### src/rtl/res_batch_collector.sv
// Result-stream collector: packs NUM items into ping-pong banks and presents each closed bank as one wide word.
// Optional per-batch checksum output enabled by RES_BATCH_COLLECTOR_CHECKSUM_EN.
module res_batch_collector #(
  parameter int NUM        = 100,
  parameter int ITEM_WIDTH = 8,
  localparam int LEN_W     = $clog2(NUM + 1)
) (
  input  logic                      clk_i,
  input  logic                      reset_i,
  input  logic                      valid_i,
  input  logic [ITEM_WIDTH-1:0]     res_i,
  output logic                      ready_o,
  input  logic                      flush_i,
  output logic [NUM*ITEM_WIDTH-1:0] batch_data_o,
  output logic [LEN_W-1:0]          batch_len_o,
  output logic                      batch_valid_o,
  input  logic                      batch_ack_i
`ifdef RES_BATCH_COLLECTOR_CHECKSUM_EN
  ,
  output logic [15:0]               batch_sum_o
`endif
);

  localparam int BW = NUM * ITEM_WIDTH;
  localparam logic [LEN_W-1:0] NUM_L = LEN_W'(NUM);

  logic [1:0][BW-1:0]    bank_q, bank_d;
  logic [1:0][LEN_W-1:0] len_q, len_d;
  logic [1:0]            full_q, full_d;
  logic                  wr_bank_q, wr_bank_d;
  logic                  rd_bank_q, rd_bank_d;
  logic [LEN_W-1:0]      wr_idx_q, wr_idx_d;
  logic [LEN_W-1:0]      cnt;
  logic                  accept, close, ack;
`ifdef RES_BATCH_COLLECTOR_CHECKSUM_EN
  logic [1:0][15:0]      sum_q, sum_d;
`endif

  assign ready_o       = ~full_q[wr_bank_q];
  assign batch_valid_o = full_q[rd_bank_q];
  assign batch_data_o  = bank_q[rd_bank_q];
  assign batch_len_o   = len_q[rd_bank_q];
`ifdef RES_BATCH_COLLECTOR_CHECKSUM_EN
  assign batch_sum_o   = batch_valid_o ? sum_q[rd_bank_q] : 16'd0;
`endif

  // Accept and ack never touch the same bank: accept needs it empty, ack needs it full.
  always_comb begin
    accept    = valid_i & ready_o;
    ack       = batch_ack_i & batch_valid_o;
    cnt       = accept ? wr_idx_q + 1'b1 : wr_idx_q;
    close     = (accept && (cnt == NUM_L)) || (flush_i && ready_o && (cnt != '0));
    bank_d    = bank_q;
    len_d     = len_q;
    full_d    = full_q;
    wr_bank_d = wr_bank_q;
    rd_bank_d = rd_bank_q;
    wr_idx_d  = cnt;
`ifdef RES_BATCH_COLLECTOR_CHECKSUM_EN
    sum_d     = sum_q;
`endif

    if (accept) begin
      bank_d[wr_bank_q][int'(wr_idx_q)*ITEM_WIDTH +: ITEM_WIDTH] = res_i;
`ifdef RES_BATCH_COLLECTOR_CHECKSUM_EN
      sum_d[wr_bank_q] = sum_q[wr_bank_q] + 16'(res_i);
`endif
    end

    if (close) begin
      full_d[wr_bank_q] = 1'b1;
      len_d[wr_bank_q]  = cnt;
      wr_bank_d         = ~wr_bank_q;
      wr_idx_d          = '0;
    end

    // Clearing on release keeps unused slots of a later partial batch at zero.
    if (ack) begin
      full_d[rd_bank_q] = 1'b0;
      bank_d[rd_bank_q] = '0;
      len_d[rd_bank_q]  = '0;
      rd_bank_d         = ~rd_bank_q;
`ifdef RES_BATCH_COLLECTOR_CHECKSUM_EN
      sum_d[rd_bank_q]  = 16'd0;
`endif
    end
  end

  always_ff @(posedge clk_i or negedge reset_i) begin
    if (!reset_i) begin
      bank_q    <= '0;
      len_q     <= '0;
      full_q    <= '0;
      wr_bank_q <= 1'b0;
      rd_bank_q <= 1'b0;
      wr_idx_q  <= '0;
`ifdef RES_BATCH_COLLECTOR_CHECKSUM_EN
      sum_q     <= '0;
`endif
    end else begin
      bank_q    <= bank_d;
      len_q     <= len_d;
      full_q    <= full_d;
      wr_bank_q <= wr_bank_d;
      rd_bank_q <= rd_bank_d;
      wr_idx_q  <= wr_idx_d;
`ifdef RES_BATCH_COLLECTOR_CHECKSUM_EN
      sum_q     <= sum_d;
`endif
    end
  end

endmodule
### config.mk
export PLATFORM = ihp-sg13g2
export DESIGN_NAME = res_batch_collector
export DESIGN_NICKNAME = d
export VERILOG_FILES = /design/src/rtl/res_batch_collector.sv
export SDC_FILE = /design/constraint.sdc
export NUM_CORES = 2
export LEC_CHECK = 0
export ABC_AREA = 0
export BUFFER_PORTS_ARGS = -buffer_cell sg13g2_buf_4
export CELL_PAD_IN_SITES_DETAIL_PLACEMENT = 0
export CELL_PAD_IN_SITES_GLOBAL_PLACEMENT = 1
export CORE_MARGIN = 24
export CORE_UTILIZATION = 50
export CTS_CLUSTER_SIZE = 6
export DETAILED_ROUTE_END_ITERATION = 16
export PLACE_DENSITY_LB_ADDON = 0.1
export SLEW_MARGIN = 10
export SYNTH_ARGS = -nofsm -noshare
export SYNTH_HDL_FRONTEND = slang
export SYNTH_SLANG_ARGS = --single-unit
export TNS_END_PERCENT = 100
### constraint.sdc
create_clock -name clk_i -period 2.78 [get_ports clk_i]
set_clock_uncertainty 0.15 [all_clocks]
set_input_delay 0.556 -clock clk_i [delete_from_list [all_inputs] [get_ports clk_i]]
set_output_delay 0.556 -clock clk_i [all_outputs]
set_load 0.1 [all_outputs]
==> results.tsv <==
stage	metric	value	unit
floorplan	Die H	598.2	um
global_routing	vias in the first global route	71790	
yosys	syn_area_per_cell	17.53	um^2
hold_path	Hold Crit Class	reg2reg	
layout	commonest non-fill, non-tap cells in the layout	nand2_1 (1747), dfrbpq_1 (1625), buf_1 (1375)	
placement	Final HPWL DP	356.8	mm
clock_network	Clk Latency, worst-skew pair	0.44	ns
clock_network	clock-pin transition on the worst setup and hold timing paths	0.02	ns
sta	final setup vio count	0	
yosys	Cell variety after synth	39	
yosys	synthesized instance count	8634	
global_routing	antenna violations before repair	0	
worst_setup_path	R2R depth	10	
detailed_routing	Highest Signal Layer	Metal5	
detailed_routing	vias per cell	7.006	
placement	Placed Cells	9930	
worst_setup_path	Worst Setup End Kind	output port	
yosys	ys flop type	dfrbpq_1	
pwr	pwr dens	422.7	nW/um^2
layout	share of layout cells above drive strength 1	14.48	%
layout	area delta synth->final	19.46	%
yosys	syn_nets	8647	
pwr	Tot Pwr	76.43	mW
sta	Max Transition Viols Final	0	
detailed_routing	DRT Pass-1 Iters	5	
layout	non-filler cells, final	10330	
run_status	outcome	finished with violations	
yosys	sequential area share after synthesis	52.59	%
sta	Fin. Hold Viols	0	
layout	Final Net Count	10300	
worst_setup_path	reg2reg start	wr_idx_q[1]	
run_status	failing checks	fanout limit	
worst_setup_path	CP required	2.07	ns
job	max cap viols	0	
clock_network	Clock Sinks	1625	
worst_setup_path	CP Data Arrival Time	1.89	ns
pwr	LEAKAGE	8769	nW
worst_setup_path	Worst R2R End	bank_q[595]	
detailed_routing	antenna viol nets, final	0	
floorplan	# IOs	822	
sta	period utilization	93.45	%
global_routing	largest net degree at the start of global routing	17	
yosys	Synth Warn #	1	
pwr	peak supply drop	0.01779	V
global_routing	GR Util All Layers	15.64	%
worst_setup_path	Startpoint Class	register	
layout	Register Area	79610	um^2
worst_setup_path	reg2reg setup slack	0.19	ns
sta	Setup TNS	0	ns
sta	Tmin final	2.598	ns
detailed_routing	Total Wirelength	451.1	mm
floorplan	Die Footprint	357900	um^2
layout	multi-input logic area	58510	um^2
sta	slew margin rel.	66.45	%
detailed_routing	Routed Metal2 length	215.9	mm
detailed_routing	number of DRC markers in iteration 0	5056	
worst_setup_path	CP Class	reg2out	
clock_network	Inserted Clock Buffers	352	
sta	pins over their fanout limit	1	
floorplan	total core area	299400	um^2
layout	Fillers	15150	
floorplan	Initial Util	50.55	%
yosys	Yosys reg bits	1625	
detailed_routing	# DRC	0	
clock_network	# H-tree levels	6	
sta	worst setup margin	0.1822	ns
detailed_routing	DR WL/cell	43.67	um
worst_setup_path	Max FO, Critical Path	8	
sta	hold slack	0.1302	ns
clock_network	Root Buffer	buf_16	
global_routing	Congestion Overflow GR	0	
detailed_routing	Metal4 wire len	21.78	mm
detailed_routing	Vias	72380	
sta	Peak Freq	0.3849	GHz
worst_setup_path	crit path to	batch_data_o[787]	
detailed_routing	Metal3 WL post-DR	212.8	mm
layout	commonest non-fill, non-tap cell in the layout	nand2_1	
worst_setup_path	worst setup path startpoint	rd_bank_q	
placement	Routability Congestion	0.5725	
global_routing	first-pass GRT wire length	633.9	mm
yosys	Cell Area, Synth	151400	um^2
floorplan	Die Wd	598.2	um
sta	measured slew at the worst slew-check pin	0.8411	ns
clock_network	Max Buffers Root-to-Sink	4	
clock_network	CTS tree	built	
floorplan	FP Rows	144	
sta	RSZ-0062 raised after global routing	no	
placement	port bufs	821	
floorplan	tapcell count	0	
placement	dpl ws	0.1299	ns
clock_network	postcts setup bufs	0	
==> synthesized netlist by cell type (all sizes together) (5+ instances only) <==
| cell | instances | area [um^2] |
|---|---|---|
| nor2b | 9 | 92.53 |
| nand2b | 38 | 344.7 |
| mux2 | 847 | 15370 |
| and4 | 15 | 217.7 |
| inv | 27 | 154.2 |
| a21o | 11 | 141.5 |
| dfrbpq | 1625 | 79610 |
| nand3 | 797 | 7230 |
| nor2 | 135 | 997.9 |
| nand2 | 1751 | 12720 |
| a21oi | 830 | 7557 |
| nor3 | 77 | 851.0 |
| and2 | 127 | 1152 |
| xnor2 | 8 | 116.1 |
| and3 | 16 | 203.2 |
| nor4 | 57 | 805.6 |
| o21ai | 977 | 8863 |
| or4 | 5 | 72.58 |
| buf | 1117 | 13100 |
| or2 | 27 | 244.9 |
| nand3b | 5 | 63.50 |
| nand4 | 129 | 1404 |
==> metal layers <==
layer	global-route usage (%)	vias up
Metal2	36.03	35720
Metal1	-	34130
Metal5	0.02426	-
Metal3	26.60	2464
Metal4	0.7658	62
==> cell families after synthesis <==
kind of cell / synth area share, %
buffers and inverters: 8.759
muxes: 10.15
AOI/OAI and AO/OA: 10.96
DFF: 52.59
and+or+nand+nor: 17.45
xor gates and xnor gates: 0.08631
==> registers in the layout, summed over array words and instances, names as in the netlist <==
signal	flops
full_q	2
len_q	14
bank_q	1600
wr_idx_q	7
rd_bank_q	1
wr_bank_q	1
==> critical path: stages (launching register included) <==
cell	delay, ns
dfrbpq_1	0.23
buf_8	0.14
buf_2	0.17
buf_1	0.26
buf_1	0.22
mux2_1	0.26
buf_4	0.17
==> per-stage QoR <==
step	util [%]	area (um^2)
detailed placement	54.36	162800
global route	60.39	180800
finish	60.39	180800
CTS	60.38	180800
floorplan	-	151400
global placement	54.36	162800
==> power breakdown <==
part,internal [mW],switching [mW],total (mW)
registers,32.4,0.219,32.6
clock network,20.7,8.74,29.5
logic,4.65,9.68,14.3
==> worst min path at each step <==
stage	from	end	slack (ns)	depth (start not counted)
final	bank_q[460]	bank_q[460]	0.13	2
after detailed placement	bank_q[1260]	bank_q[1260]	0.13	2
after floorplan	bank_q[456]	bank_q[456]	0.11	2
after global placement	bank_q[458]	bank_q[458]	0.12	2
after global routing	flush_i	wr_idx_q[4]	0.03	2
after CTS	flush_i	wr_idx_q[4]	0.03	2
==> area by class of cell <==
cell class                 count  share of cell area, %
antenna                        2               0.006020
clock buffer                 397                  9.959
clock inverter                 1               0.003010
inverter                      27                0.08529
multi-input combinational   5865                  32.36
sequential                  1625                  44.02
timing repair buffer        2413                  13.57
==> repair_timing <==
item                                   in CTS  in global routing
endpoints found under the hold margin       0                  0
hold buffers                                0                  0
resized for setup                           0                 12
setup endpoints to repair                   0                 58
Note: power is estimated with default switching activity, not from simulation.
